File: config.mk
export PLATFORM = ihp-sg13g2
export DESIGN_NAME = shift_arbiter
export DESIGN_NICKNAME = d
export VERILOG_FILES = /design/src/rtl/shift_arbiter.sv
export SDC_FILE = /design/constraint.sdc
export NUM_CORES = 1
export LEC_CHECK = 0
export BUFFER_PORTS_ARGS = -buffer_cell sg13g2_buf_2
export CAP_MARGIN = 15
export CORE_ASPECT_RATIO = 0.75
export CORE_UTILIZATION = 40
export DETAILED_ROUTE_END_ITERATION = 8
export PLACE_DENSITY_LB_ADDON = 0.25
export RECOVER_POWER = 25
export SKIP_CTS_REPAIR_TIMING = 1
export SYNTH_ARGS = -nofsm -noshare
export SYNTH_HDL_FRONTEND = slang
export SYNTH_SLANG_ARGS = --single-unit
export TNS_END_PERCENT = 20
File: constraint.sdc
create_clock -name clk -period 1.3 [get_ports clk]
set_clock_uncertainty 0.05 [all_clocks]
set_input_delay 0.065 -clock clk [delete_from_list [all_inputs] [get_ports clk]]
set_output_delay 0.065 -clock clk [all_outputs]
set_load 0.01 [all_outputs]
File: src/rtl/shift_arbiter.sv
`default_nettype none
// ============================================================================
// Module      : shift_arbiter
// Description : Round-robin share of one barrel shifter between two requesters,
//               with ARM register-shift fixup (8-bit amount, carry, sign fill).
// Revision    : 1.0 - initial release
// ============================================================================
module shift_arbiter #(
    parameter bit RR_INIT = 1'b0
) (
    input  logic        clk,
    input  logic        reset,
    input  logic        req0_valid,
    output logic        req0_ready,
    input  logic [31:0] req0_src,
    input  logic [7:0]  req0_amt,
    input  logic [1:0]  req0_sel,
    input  logic        req0_cin,
    input  logic        req1_valid,
    output logic        req1_ready,
    input  logic [31:0] req1_src,
    input  logic [7:0]  req1_amt,
    input  logic [1:0]  req1_sel,
    input  logic        req1_cin,
    output logic [31:0] sh_source,
    output logic [4:0]  sh_amount,
    output logic [1:0]  sh_sel,
    input  logic [31:0] sh_result,
    output logic        rsp_valid,
    input  logic        rsp_ready,
    output logic [31:0] rsp_result,
    output logic        rsp_carry,
    output logic        rsp_id
);

    localparam logic [1:0] c_LSL = 2'b00;
    localparam logic [1:0] c_LSR = 2'b01;
    localparam logic [1:0] c_ASR = 2'b10;
    localparam logic [1:0] c_ROR = 2'b11;

    typedef enum logic [1:0] {
        S_IDLE = 2'd0,
        S_EXEC = 2'd1,
        S_RESP = 2'd2
    } state_t;

    state_t      r_state;
    logic        r_rr;
    logic [31:0] r_src;
    logic [7:0]  r_amt;
    logic [1:0]  r_sel;
    logic        r_cin;
    logic        r_id;
    logic [31:0] r_sh_source;
    logic [4:0]  r_sh_amount;
    logic [1:0]  r_sh_sel;
    logic        r_rsp_valid;
    logic [31:0] r_rsp_result;
    logic        r_rsp_carry;
    logic        r_rsp_id;

    logic        w_grant;
    logic        w_hs;
    logic [31:0] w_in_src;
    logic [7:0]  w_in_amt;
    logic [1:0]  w_in_sel;
    logic        w_in_cin;
    logic        w_in_override;
    logic        w_big;
    logic        w_is32;
    logic [4:0]  w_a5;
    logic [31:0] w_fix_result;
    logic        w_fix_carry;

    assign w_grant    = (req0_valid & req1_valid) ? r_rr : req1_valid;
    assign req0_ready = ~reset & (r_state == S_IDLE) & req0_valid & ~w_grant;
    assign req1_ready = ~reset & (r_state == S_IDLE) & req1_valid &  w_grant;
    assign w_hs       = req0_ready | req1_ready;

    assign w_in_src = w_grant ? req1_src : req0_src;
    assign w_in_amt = w_grant ? req1_amt : req0_amt;
    assign w_in_sel = w_grant ? req1_sel : req0_sel;
    assign w_in_cin = w_grant ? req1_cin : req0_cin;

    // Cases fully resolved by the fixup run the shifter at amount 0.
    assign w_in_override = (w_in_amt == 8'd0)
                         | ((w_in_sel != c_ROR) & (|w_in_amt[7:5]))
                         | ((w_in_sel == c_ROR) & (w_in_amt[4:0] == 5'd0));

    assign w_big  = |r_amt[7:5];
    assign w_is32 = (r_amt == 8'd32);
    assign w_a5   = r_amt[4:0];

    always_comb begin
        w_fix_result = sh_result;
        w_fix_carry  = r_cin;
        if (r_amt == 8'd0) begin
            w_fix_result = r_src;
            w_fix_carry  = r_cin;
        end else begin
            case (r_sel)
                c_LSL: begin
                    if (w_big) begin
                        w_fix_result = 32'd0;
                        w_fix_carry  = w_is32 & r_src[0];
                    end else begin
                        w_fix_carry  = r_src[5'd0 - w_a5];
                    end
                end
                c_LSR: begin
                    if (w_big) begin
                        w_fix_result = 32'd0;
                        w_fix_carry  = w_is32 & r_src[31];
                    end else begin
                        w_fix_carry  = r_src[w_a5 - 5'd1];
                    end
                end
                c_ASR: begin
                    if (w_big) begin
                        w_fix_result = {32{r_src[31]}};
                        w_fix_carry  = r_src[31];
                    end else begin
                        w_fix_result = sh_result | (r_src[31] ? ~(32'hFFFF_FFFF >> w_a5) : 32'd0);
                        w_fix_carry  = r_src[w_a5 - 5'd1];
                    end
                end
                default: begin
                    if (w_a5 == 5'd0) begin
                        w_fix_result = r_src;
                        w_fix_carry  = r_src[31];
                    end else begin
                        w_fix_carry  = r_src[w_a5 - 5'd1];
                    end
                end
            endcase
        end
    end

    always_ff @(posedge clk) begin
        if (reset) begin
            r_state      <= S_IDLE;
            r_rr         <= RR_INIT;
            r_src        <= 32'd0;
            r_amt        <= 8'd0;
            r_sel        <= 2'd0;
            r_cin        <= 1'b0;
            r_id         <= 1'b0;
            r_sh_source  <= 32'd0;
            r_sh_amount  <= 5'd0;
            r_sh_sel     <= 2'd0;
            r_rsp_valid  <= 1'b0;
            r_rsp_result <= 32'd0;
            r_rsp_carry  <= 1'b0;
            r_rsp_id     <= 1'b0;
        end else begin
            case (r_state)
                S_IDLE: begin
                    if (w_hs) begin
                        r_src       <= w_in_src;
                        r_amt       <= w_in_amt;
                        r_sel       <= w_in_sel;
                        r_cin       <= w_in_cin;
                        r_id        <= w_grant;
                        r_sh_source <= w_in_src;
                        r_sh_sel    <= w_in_sel;
                        r_sh_amount <= w_in_override ? 5'd0 : w_in_amt[4:0];
                        r_state     <= S_EXEC;
                    end
                end
                S_EXEC: begin
                    r_rsp_result <= w_fix_result;
                    r_rsp_carry  <= w_fix_carry;
                    r_rsp_id     <= r_id;
                    r_rsp_valid  <= 1'b1;
                    r_state      <= S_RESP;
                end
                S_RESP: begin
                    if (rsp_ready) begin
                        r_rsp_valid <= 1'b0;
                        r_rr        <= ~r_rsp_id;
                        r_state     <= S_IDLE;
                    end
                end
                default: r_state <= S_IDLE;
            endcase
        end
    end

    assign sh_source  = r_sh_source;
    assign sh_amount  = r_sh_amount;
    assign sh_sel     = r_sh_sel;
    assign rsp_valid  = r_rsp_valid;
    assign rsp_result = r_rsp_result;
    assign rsp_carry  = r_rsp_carry;
    assign rsp_id     = r_rsp_id;

endmodule
`default_nettype wire

File: ihp-sg13g2_excerpts/config.mk
# Some lines of ihp-sg13g2/config.mk
# A value set with ?= is a default, which the design's own settings replace.
export DONT_USE_CELLS += \
sg13g2_lgcp_1 \
sg13g2_sighold \
sg13g2_slgcp_1 \
sg13g2_dfrbp_2
export IO_PLACER_V ?= Metal2
export IO_PLACER_H ?= Metal3
export CORE_MARGIN ?= 17.5
export PLACE_DENSITY ?= 0.65
export MIN_ROUTING_LAYER    ?= Metal2
export MAX_ROUTING_LAYER    ?= Metal5
File: ihp-sg13g2_excerpts/tech.lef
# Some lines of ihp-sg13g2/lef/sg13g2_tech.lef
LAYER Metal1
  TYPE ROUTING ;
  DIRECTION HORIZONTAL ;
  PITCH 0.42 ;
  WIDTH 0.16 ;
END Metal1
LAYER Metal2
  TYPE ROUTING ;
  DIRECTION VERTICAL ;
  PITCH 0.48 ;
  WIDTH 0.20 ;
END Metal2
LAYER Metal3
  TYPE ROUTING ;
  DIRECTION HORIZONTAL ;
  PITCH 0.42 ;
  WIDTH 0.20 ;
END Metal3
LAYER Metal4
  TYPE ROUTING ;
  DIRECTION VERTICAL ;
  PITCH 0.48 ;
  WIDTH 0.20 ;
END Metal4
LAYER Metal5
  TYPE ROUTING ;
  DIRECTION HORIZONTAL ;
  PITCH 0.42 ;
  WIDTH 0.20 ;
END Metal5
# Some lines of ihp-sg13g2/lef/sg13g2_stdcell.lef
SITE CoreSite
  CLASS CORE ;
  SIZE 0.48 BY 3.78 ;
END CoreSite
File: ihp-sg13g2_excerpts/setRC.tcl
# Some lines of ihp-sg13g2/setRC.tcl
# Resistance in kohm and capacitance in pF, per um of wire. Final timing uses extracted values instead.
set_layer_rc -layer Metal2 -resistance 2.53519E-03 -capacitance 1.69121E-04
set_layer_rc -layer Metal3 -resistance 1.54329E-03 -capacitance 1.82832E-04
set_layer_rc -layer Metal4 -resistance 6.31424E-04 -capacitance 1.66454E-04
set_layer_rc -layer Metal5 -resistance 6.84051E-04 -capacitance 8.57431E-05
set_wire_rc -signal -resistance 2.07259E-03 -capacitance 1.73072E-04
set_wire_rc -clock -resistance 2.48603E-03 -capacitance 1.44812E-04
File: ihp-sg13g2_excerpts/cells.lib
/* Excerpt of the cell library that the flow read, with its values unchanged. Cells: for some kinds
   of gate, the type with the most total area after synthesis of run 1. It also covers part of the
   worst setup path after synthesis of run 1. Delay tables are given for some arcs of that path, cut
   to the rows and columns near its slews and loads. Of an arc's conditions, only those that set its
   delay on the path are kept. Other cells, attributes and tables are omitted. */
/* ihp-sg13g2/lib/sg13g2_stdcell_typ_1p20V_25C.lib */
library (sg13g2_stdcell_typ_1p20V_25C) {
  delay_model : table_lookup;
  capacitive_load_unit (1,pf);
  leakage_power_unit : "1pW";
  time_unit : "1ns";
  voltage_unit : "1V";
  nom_temperature : 25;
  nom_voltage : 1.2;
  operating_conditions (sg13g2_stdcell_typ_1p20V_25C) {
    process : 1;
    temperature : 25;
    voltage : 1.2;
  }
  lu_table_template (TIMING_DELAY_7x7ds1) {
    variable_1 : input_net_transition;
    variable_2 : total_output_net_capacitance;
  }
  cell (sg13g2_a221oi_1) {
    area : 14.5152;
    pin (Y) {
      direction : "output";
      function : "!((A1*A2)+(B1*B2)+C1)";
      timing () {
        related_pin : "B1";
        timing_sense : negative_unate;
        timing_type : combinational;
        when : "(A1 * !A2 * B2 * !C1)";
        cell_rise (TIMING_DELAY_7x7ds1) {
          index_1 ("0.0186, 0.0966, 0.174");
          index_2 ("0.001, 0.0234");
          values ( \
            "0.0954356, 0.296232", \
            "0.122105, 0.32595", \
            "0.141586, 0.351917" \
          );
        }
      }
    }
    pin (A1) {
      direction : "input";
      capacitance : 0.00296655;
      rise_capacitance : 0.00294125;
      fall_capacitance : 0.00299185;
    }
    pin (A2) {
      direction : "input";
      capacitance : 0.00300247;
      rise_capacitance : 0.00305076;
      fall_capacitance : 0.00295419;
    }
    pin (B1) {
      direction : "input";
      capacitance : 0.00292453;
      rise_capacitance : 0.00291621;
      fall_capacitance : 0.00293285;
    }
    pin (B2) {
      direction : "input";
      capacitance : 0.00302059;
      rise_capacitance : 0.00308525;
      fall_capacitance : 0.00295594;
    }
    pin (C1) {
      direction : "input";
      capacitance : 0.0028559;
      rise_capacitance : 0.00293337;
      fall_capacitance : 0.00277843;
    }
  }
  cell (sg13g2_and2_1) {
    area : 9.072;
    pin (X) {
      direction : "output";
      function : "(A*B)";
      timing () {
        related_pin : "B";
        timing_sense : positive_unate;
        timing_type : combinational;
        cell_rise (TIMING_DELAY_7x7ds1) {
          index_1 ("0.174, 0.3294, 0.6408");
          index_2 ("0.001, 0.0234, 0.039");
          values ( \
            "0.12286, 0.19369, 0.237393", \
            "0.153264, 0.226618, 0.270243", \
            "0.194895, 0.275986, 0.319144" \
          );
        }
      }
    }
    pin (A) {
      direction : "input";
      capacitance : 0.00254256;
      rise_capacitance : 0.00254437;
      fall_capacitance : 0.00254074;
    }
    pin (B) {
      direction : "input";
      capacitance : 0.00253612;
      rise_capacitance : 0.0025895;
      fall_capacitance : 0.00248274;
    }
  }
  cell (sg13g2_dfrbpq_1) {
    area : 48.9888;
    cell_leakage_power : 510.516;
    pin (Q) {
      direction : "output";
      function : "IQ";
      timing () {
        related_pin : "CLK";
        timing_sense : non_unate;
        timing_type : rising_edge;
        cell_fall (TIMING_DELAY_7x7ds1) {
          index_1 ("0.0186, 0.0966, 0.174");
          index_2 ("0.001, 0.0234");
          values ( \
            "0.154285, 0.209118", \
            "0.191894, 0.246853", \
            "0.217177, 0.272107" \
          );
        }
      }
    }
    pin (CLK) {
      direction : "input";
      capacitance : 0.00276968;
      rise_capacitance : 0.00296935;
      fall_capacitance : 0.00253673;
    }
    pin (D) {
      direction : "input";
      capacitance : 0.00141962;
      rise_capacitance : 0.00140953;
      fall_capacitance : 0.00142972;
    }
    pin (RESET_B) {
      direction : "input";
      capacitance : 0.00508666;
      rise_capacitance : 0.00509659;
      fall_capacitance : 0.00507838;
    }
    ff (IQ,IQN) {
      clear : "RESET_B'";
      clocked_on : "CLK";
      next_state : "D";
    }
  }
  cell (sg13g2_mux2_1) {
    area : 18.144;
    cell_leakage_power : 246.339;
    pin (X) {
      direction : "output";
      function : "(!S*A0)+(S*A1)";
    }
    pin (A0) {
      direction : "input";
      capacitance : 0.00278055;
      rise_capacitance : 0.00282301;
      fall_capacitance : 0.00273808;
    }
    pin (A1) {
      direction : "input";
      capacitance : 0.00288461;
      rise_capacitance : 0.0029269;
      fall_capacitance : 0.00284232;
    }
    pin (S) {
      direction : "input";
      capacitance : 0.00505031;
      rise_capacitance : 0.00509659;
      fall_capacitance : 0.00500403;
    }
  }
  cell (sg13g2_nor2_1) {
    area : 7.2576;
    cell_leakage_power : 82.9235;
    pin (Y) {
      direction : "output";
      function : "!(A+B)";
    }
    pin (A) {
      direction : "input";
      capacitance : 0.00304068;
      rise_capacitance : 0.00301218;
      fall_capacitance : 0.00306918;
    }
    pin (B) {
      direction : "input";
      capacitance : 0.00291906;
      rise_capacitance : 0.00299277;
      fall_capacitance : 0.00284534;
    }
  }
  cell (sg13g2_nor4_2) {
    area : 21.7728;
    pin (Y) {
      direction : "output";
      function : "!(A+B+C+D)";
      timing () {
        related_pin : "B";
        timing_sense : negative_unate;
        timing_type : combinational;
        cell_rise (TIMING_DELAY_7x7ds1) {
          index_1 ("0.0186, 0.0966, 0.174");
          index_2 ("0.001, 0.0468");
          values ( \
            "0.106402, 0.381209", \
            "0.131772, 0.407908", \
            "0.148284, 0.429142" \
          );
        }
      }
    }
    pin (A) {
      direction : "input";
      capacitance : 0.00575888;
      rise_capacitance : 0.00569235;
      fall_capacitance : 0.0058254;
    }
    pin (B) {
      direction : "input";
      capacitance : 0.00571716;
      rise_capacitance : 0.00569981;
      fall_capacitance : 0.0057345;
    }
    pin (C) {
      direction : "input";
      capacitance : 0.00567206;
      rise_capacitance : 0.00570015;
      fall_capacitance : 0.00564397;
    }
    pin (D) {
      direction : "input";
      capacitance : 0.00553397;
      rise_capacitance : 0.00571868;
      fall_capacitance : 0.00534926;
    }
  }
}
### Cells and area after synthesis of run 1, for the excerpt's cell types

Instances and area:

| library cell | number | area of all instances (µm²) |
|---|---|---|
| dfrbpq_1 | 87 | 4262.0 |
| nor2_1 | 125 | 907.2 |
| mux2_1 | 46 | 834.6 |
| a221oi_1 | 47 | 682.2 |
| and2_1 | 9 | 81.6 |
| nor4_2 | 1 | 21.8 |
| types not in the excerpt (25) | 379 | 3512.3 |
| all cells | 694 | 10301.8 |

### Cell delays on the worst setup path before layout of run 1

No wires, ideal clock.

| start of the path | value |
|---|---|
| kind | register to register |
| launch clock arrival | 0.0000 ns |

Arcs:

| library cell | pins | edge in and out | slew at the input (ns) | load capacitance (pF) | arc delay (ns) | arrival at the output (ns) |
|---|---|---|---|---|---|---|
| dfrbpq_1 | CLK -> Q | rise -> fall | 0.0000 | 0.0036 | 0.1515 | 0.1515 |
| buf_4 | A -> X | fall -> fall | 0.0218 | 0.0253 | 0.0808 | 0.2324 |
| nor4_2 | B -> Y | fall -> rise | 0.0341 | 0.0264 | 0.2637 | 0.4961 |
| and2_1 | B -> X | rise -> rise | 0.2784 | 0.0096 | 0.1710 | 0.6671 |
| o21ai_1 | A1 -> Y | rise -> fall | 0.0572 | 0.0036 | 0.0709 | 0.7380 |
| buf_4 | A -> X | fall -> fall | 0.0449 | 0.0253 | 0.0920 | 0.8300 |
| buf_8 | A -> X | fall -> fall | 0.0349 | 0.0295 | 0.0809 | 0.9109 |
| a221oi_1 | A2 -> Y | fall -> rise | 0.0271 | 0.0029 | 0.1390 | 1.0500 |
| inv_1 | A -> Y | rise -> fall | 0.1097 | 0.0029 | 0.0486 | 1.0985 |
| a221oi_1 | B1 -> Y | fall -> rise | 0.0326 | 0.0030 | 0.1180 | 1.2165 |
| nor3_1 | C -> Y | rise -> fall | 0.1104 | 0.0014 | 0.0511 | 1.2676 |

| end of the path | value |
|---|---|
| arrival time | 1.2676 ns |
| required time | 1.1244 ns |
| path slack | -0.1432 ns |

==> results of run 1 <==
-- cell usage after synthesis (2+ instances only) --
cell	instances
a21oi_1	44
a221oi_1	47
a22oi_1	10
and2_1	9
buf_1	52
buf_2	8
buf_4	4
buf_8	2
dfrbpq_1	87
inv_1	32
mux2_1	46
mux4_1	8
nand2_1	41
nand2b_1	19
nand3_1	12
nand3b_1	3
nor2_1	125
nor2b_1	17
nor3_1	74
nor4_1	2
o21ai_1	35
or2_1	4
or3_1	4
or4_1	2
-- kinds of logic (layout without fill, tap and decap cells) --
family	count (synthesis)	count (layout)	synth area share, %
other cells	1	87	0.07045
mux	54	54	11.06
xor+xnor	1	1	0.1409
simple gates	315	315	25.38
buf+inv	98	443	7.080
flops	87	87	41.37
compound gates	138	138	14.90
-- power by group through the flow --
stage          registers (mW)  logic, mW  clock network, mW
2_1_floorplan            4.10      0.966                  0
3_3_place_gp             4.11       1.75                  0
3_5_place_dp             4.11       1.76                  0
4_1_cts                  4.08       1.77               2.78
5_1_grt                  4.11       2.05               2.88
6_report                 4.08       1.86               2.74
-- sequential cells by signal, indices dropped and copies added (netlist names) --
name / flops
sh_sel: 2
r_cin: 1
sh_amount: 5
rsp_carry: 1
rsp_result: 32
r_rr: 1
r_state: 2
rsp_valid: 1
r_amt: 8
r_id: 1
rsp_id: 1
sh_source: 32
-- area by class of cell --
cell class                      instances  area [um^2]  share of cell area, %
Multi-Input combinational cell        508         5358                  36.03
Sequential cell                        87         4264                  28.67
Timing Repair Buffer                  385         3645                  24.51
Clock buffer                           17        749.3                  5.038
Tie cell                               87        631.4                  4.245
Inverter                               32        176.0                  1.183
Clock inverter                          9        48.99                 0.3294
-- layer usage --
| layer | GRT usage [%] | vias to the layer above | routed length [um] |
|---|---|---|---|
| Metal4 | 0.03409 | 2 | 519 |
| Metal2 | 21.78 | 2814 | 14170 |
| Metal1 | - | 3287 | - |
| Metal3 | 19.30 | 117 | 15400 |
| Metal5 | 0 | - | 12 |
-- stage by stage --
step                      hold WS, ns  setup slack (ns)  total power [mW]  cell area (um^2)  util, %
final                        0.005855           -0.1204             8.680             14870    59.14
after global routing        0.0001046           -0.1912             9.033             14870    59.14
after CTS                     -0.1261           -0.1540             8.628             14420    57.34
after detailed placement       0.1950           -0.1353             5.871             13620    54.17
after global placement         0.1907          -0.09149             5.858             13620    54.17
after floorplan                0.1201           -0.1374             5.070             10930        -
-- how the worst max path moves through the flow --
stage | startpoint | slack [ns] | to | depth (start not counted)
2_1_floorplan | r_amt[3] | -0.14 | rsp_result[20] | 10
3_3_place_gp | r_amt[0] | -0.09 | rsp_carry | 8
3_5_place_dp | r_amt[0] | -0.14 | rsp_carry | 8
4_1_cts | r_amt[0] | -0.15 | rsp_carry | 8
5_1_grt | r_amt[1] | -0.19 | rsp_result[23] | 8
6_report | r_amt[1] | -0.12 | rsp_result[18] | 9
-- critical path, stage by stage (launching register included) --
cell and delay [ns]:
dfrbpq_1 0.18, nor4_2 0.16, and2_1 0.14, o21ai_1 0.17
buf_4 0.15, buf_1 0.07, a221oi_1 0.13, inv_1 0.05
a221oi_1 0.14, nor3_1 0.06
==> qor.csv, run 1 <==
stage,metric,value,unit
flow_run,maxCapViolCount,0,
timing,fin_setup_tns,-2.122,ns
setup_path,rr_startpoint,r_amt[1],
yosys,ys_ff_latch,87,
timing,rsz0062_at_grt,yes,
pwr,vdd_ir_drop_max,19.56,mV
yosys,synthesis.area,10300,um^2
clocking,htreeDepth,4,
yosys,seq_area_frac_synth,41.37,%
cells_and_area,drive_above_1_share,22.84,%
yosys,synth_area_per_cell,14.84,um^2
timing,fin_crit_sh,109.3,%
global_route,antenna_found_initial,0,
clocking,clockBufferDepth,2,
placement,gp_congestion,0.5790,
pwr,seq_power_share,47.0,%
timing,hold_viol,0,
pwr,p_sw,1.970,mW
route,postRouteWirelength,30100,um
yosys,ys_top_cells_by_area,"dfrbpq_1, nor2_1, mux2_1",
cells_and_area,fin_cells,1125,
timing,finalCriticalPeriod,1.420,ns
route,drc_errors,0,
route,wl_per_cell,26.76,um
floorplan,num_tap_cells,0,
cells_and_area,final_cell_mix,"buf_2, buf_1, nor2_1",
route,dr.pass1.iters,4,
setup_path,crit_type,reg -> reg,
outcome,failed_checks,"fanout limit, setup timing",
pwr,pwr-share-clk,31.5,%
floorplan,die_h,174.0,um
clocking,cts.clk_slew.worst_paths,0.03,ns
setup_path,startpoint_type,register,
floorplan,fp.dieArea,38330,um^2
global_route,grt_pass1_vias,6651,
setup_path,r2r_cells,9,
worst_hold_path,hp-class,in -> reg,
pwr,power_density,583.6,nW/um^2
setup_path,cp.arrival,1.55,ns
route,vias,6220,
setup_path,end_kind,register,
timing,drv_slew,0,
yosys,yosys_most_used_dff,dfrbpq_1,
setup_path,r2r_slack,-0.12,ns
route,drt_iter0_markers,281,
setup_path,r2r-end,rsp_result[18],
cells_and_area,final_nets,1241,
timing,max_clock_freq,0.7040,GHz
yosys,synthDistinctLibCells,31,
yosys,yosys.area.top_type,dfrbpq_1,
pwr,p_comb_share,21.5,%
floorplan,ios,199,
placement,hpwl,24770,um
yosys,yosys_warnings,1,
floorplan,start_util,40.97,%
global_route,grt_overflow,0,
cells_and_area,synthToLayoutAreaGrowth,44.36,%
yosys,syn_inst,694,
global_route,grt_usage,10.25,%
pwr,p_sw_share,22.70,%
floorplan,die_x,220.3,um
floorplan,rows,36,
route,vias_per_cell,5.529,
worst_hold_path,whs_path_depth,4,
cells_and_area,fillCellCount,1429,
clocking,cts_num_sinks,87,
global_route,grt_max_degree,17,
placement,dp.cells,1073,
global_route,grt_pass1_wl,44940,um
setup_path,crit_required,1.43,ns
clocking,clk-insertion-delay-late,0.30,ns
timing,drv_fanout,1,
timing,tightest_slew,0.2931,ns
pwr,power.internal,6.709,mW
setup_path,path_max_fanout,6,
worst_hold_path,hold_end,sh_source[27],
clocking,cts_tree,done,
pwr,p_leak,727.9,nW
route,antenna_left,0,
yosys,synth_top_area_share,41.37,%
floorplan,core,25150,um^2
cells_and_area,diodes,0,
outcome,status,finished with violations,
clocking,cts_made_buffers,17,
timing,layout_setup_ws,-0.1204,ns
worst_hold_path,worstHoldStart,req1_src[27],
placement,port_buffers,198,
cells_and_area,layout_commonest_cell,buf_2,
clocking,clockRootBuffer,buf_8,
timing,setup_viol,30,
timing,max_slew_margin,88.31,%
Power figures use the tool's default switching activity.
==> inputs of run 2 (changes only) <==
--- a/config.mk
+++ b/config.mk
@@ -7,5 +7,6 @@
 export LEC_CHECK = 0
-export BUFFER_PORTS_ARGS = -buffer_cell sg13g2_buf_2
+export BUFFER_PORTS_ARGS = -buffer_cell sg13g2_buf_1
 export CAP_MARGIN = 15
 export CORE_ASPECT_RATIO = 0.75
+export CORE_MARGIN = 24
 export CORE_UTILIZATION = 40
==> constraint.sdc (replaced) <==
create_clock -name clk -period 1.3 [get_ports clk]
set_clock_uncertainty 0.05 [all_clocks]
set_input_delay 0.13 -clock clk [delete_from_list [all_inputs] [get_ports clk]]
set_output_delay 0.13 -clock clk [all_outputs]
set_load 0.01 [all_outputs]
==> qor.csv, run 2 (synthesis results as in run 1) <==
stage,metric,value,unit,change
outcome,status,finished with violations,,unchanged
outcome,failed_checks,"fanout limit, setup timing",,unchanged
timing,fin_setup_tns,-1.103,ns,was -2.122 ns
timing,fin_crit_sh,108.8,%,was 109.3%
timing,max_slew_margin,91.49,%,was 88.31%
global_route,grt_pass1_vias,6555,,was 6651
timing,hold_ws,0.04666,ns,was 0.005855 ns
timing,setup_viol,26,,was 30
route,wl_per_cell,27.64,um,was 26.76 um
floorplan,num_tap_cells,0,,unchanged
floorplan,rows,36,,unchanged
pwr,seq_power_share,46.8,%,was 47.0%
setup_path,slowest_stage,nand3_1,,was dfrbpq_1
route,vias_per_cell,5.546,,was 5.529
setup_path,path_cells,buf_4 -> buf_4 -> buf_1 -> mux4_1 -> a221oi_1 -> nand3_1 -> a21oi_2 -> o21ai_1,,was nor4_2 -> and2_1 -> o21ai_1 -> buf_4 -> buf_1 -> a221oi_1 -> inv_1 -> a221oi_1 -> nor3_1
setup_path,startpoint_type,register,,unchanged
pwr,vdd_ir_drop_max,8.228,mV,was 19.56 mV
pwr,p_comb_share,21.8,%,was 21.5%
timing,tightest_slew,0.2133,ns,was 0.2931 ns
worst_hold_path,hp-class,in -> reg,,unchanged
placement,port_buffers,198,,unchanged
placement,gp_congestion,0.5861,,was 0.5790
placement,hpwl,26450,um,was 24770 um
setup_path,path_max_fanout,8,,was 6
clocking,clockRootBuffer,buf_8,,unchanged
clocking,htreeDepth,4,,unchanged
route,dr.pass1.iters,4,,unchanged
setup_path,end_kind,register,,unchanged
pwr,fin_total_pwr,8.691,mW,was 8.680 mW
floorplan,core,25210,um^2,was 25150 um^2
clocking,clk-insertion-delay-late,0.31,ns,was 0.30 ns
cells_and_area,fillCellCount,1448,,was 1429
setup_path,cp.arrival,1.55,ns,about the same
floorplan,ios,199,,unchanged
pwr,p_sw_share,22.85,%,was 22.70%
timing,rsz0062_at_grt,yes,,unchanged
clocking,cts.clk_slew.worst_paths,0.03,ns,about the same
floorplan,die_x,233.3,um,was 220.3 um
global_route,grt_max_degree,17,,unchanged
global_route,antenna_found_initial,0,,unchanged
setup_path,crit_type,reg -> reg,,unchanged
pwr,p_leak,742.4,nW,was 727.9 nW
timing,drv_slew,0,,unchanged
pwr,p_sw,1.986,mW,was 1.970 mW
route,vias,6234,,was 6220
timing,max_clock_freq,0.7071,GHz,was 0.7040 GHz
clocking,cts_num_sinks,87,,unchanged
setup_path,crit_path_frequent_cell,buf_4,,was a221oi_1
timing,finalCriticalPeriod,1.414,ns,was 1.420 ns
clocking,clockBufferDepth,2,,unchanged
floorplan,fp.dieArea,43630,um^2,was 38330 um^2
pwr,power.internal,6.704,mW,was 6.709 mW
setup_path,max_stage_delay,0.20,ns,was 0.18 ns
cells_and_area,synthToLayoutAreaGrowth,40.95,%,was 44.36%
cells_and_area,drive_above_1_share,9.075,%,was 22.84%
flow_run,maxCapViolCount,0,,unchanged
setup_path,crit_required,1.44,ns,was 1.43 ns
route,drc_errors,0,,unchanged
floorplan,start_util,40.86,%,was 40.97%
cells_and_area,final_nets,1240,,was 1241
cells_and_area,layout_commonest_cell,buf_1,,was buf_2
pwr,pwr-share-clk,31.4,%,was 31.5%
route,drt_iter0_markers,268,,was 281
timing,layout_setup_ws,-0.1142,ns,was -0.1204 ns
global_route,grt_pass1_wl,45090,um,was 44940 um
global_route,grt_usage,9.294,%,was 10.25%
clocking,cts_made_buffers,17,,unchanged
cells_and_area,diodes,0,,unchanged
route,postRouteWirelength,31070,um,was 30100 um
route,antenna_left,0,,unchanged
global_route,grt_overflow,0,,unchanged
clocking,cts_tree,done,,unchanged
floorplan,die_h,187.0,um,was 174.0 um
timing,hold_viol,0,,unchanged
pwr,power_density,598.5,nW/um^2,was 583.6 nW/um^2
timing,drv_fanout,1,,unchanged
cells_and_area,final_cell_mix,"buf_1, nor2_1, tiehi",,"was buf_2, buf_1, nor2_1"
==> run 2: cell count changes in the layout (fill, tap and decap cells not counted), sizes merged <==
cell / before / now
buf: 381 / 398
dlygate4sd3: 21 / 3
==> run 2: worst max-delay path: cells and delay by family, from the launching register on <==
| kind | cells | cell delay, ns |
|---|---|---|
| muxes | 1 | 0.16 |
| DFF | 1 | 0.19 |
| buffers and inverters | 3 | 0.38 |
| and+or+nand+nor | 1 | 0.20 |
| AOI/OAI and AO/OA | 3 | 0.32 |
==> run 2: worst paths after layout <==
path	endpoint	slack, ns	start	depth (start not counted)
worst max-delay path	rsp_carry	-0.11	r_amt[0]	8
worst min-delay path	r_state[1]	0.05	rsp_ready	3
worst max register to register	rsp_carry	-0.11	r_amt[0]	8
worst min register to register	sh_amount[1]	0.24	sh_amount[1]	2
==> run 2: layer usage <==
metal	GRT usage [%]	routed length, um
Metal2	18.89	13920
Metal3	18.14	16510
Metal4	0.1237	588
Metal5	0	45
==> run 2: cell type report <==
cell class                 count  area, um^2  share of cell area [%]
multi-input combinational    508        5387                   37.10
clock buffer                  17       749.3                   5.161
timing repair buffer         384        3262                   22.47
tie                           87       631.4                   4.348
inverter                      32       174.2                   1.200
clock inverter                 9       48.99                  0.3374
sequential                    87        4267                   29.39
==> run 2: power groups by stage <==
| stage | clock, mW | combinational [mW] | sequential (mW) |
|---|---|---|---|
| floorplan | 0 | 0.966 | 4.10 |
| global placement | 0 | 1.72 | 4.10 |
| detailed placement | 0 | 1.74 | 4.10 |
| CTS | 2.75 | 1.74 | 4.07 |
| global route | 2.86 | 2.08 | 4.10 |
| finish | 2.73 | 1.89 | 4.07 |
==> run 2: metrics by stage <==
stage          cell area (um^2)  util (%)  setup slack, ns  cells
3_5_place_dp              13360     52.97          -0.1058   1088
3_3_place_gp              13350     52.94         -0.07908   1087
4_1_cts                   14150     56.14          -0.1048   1114
5_1_grt                   14520     57.59          -0.1989   1124
6_report                  14520     57.59          -0.1142   1124
2_1_floorplan             10930         -          -0.1374    780
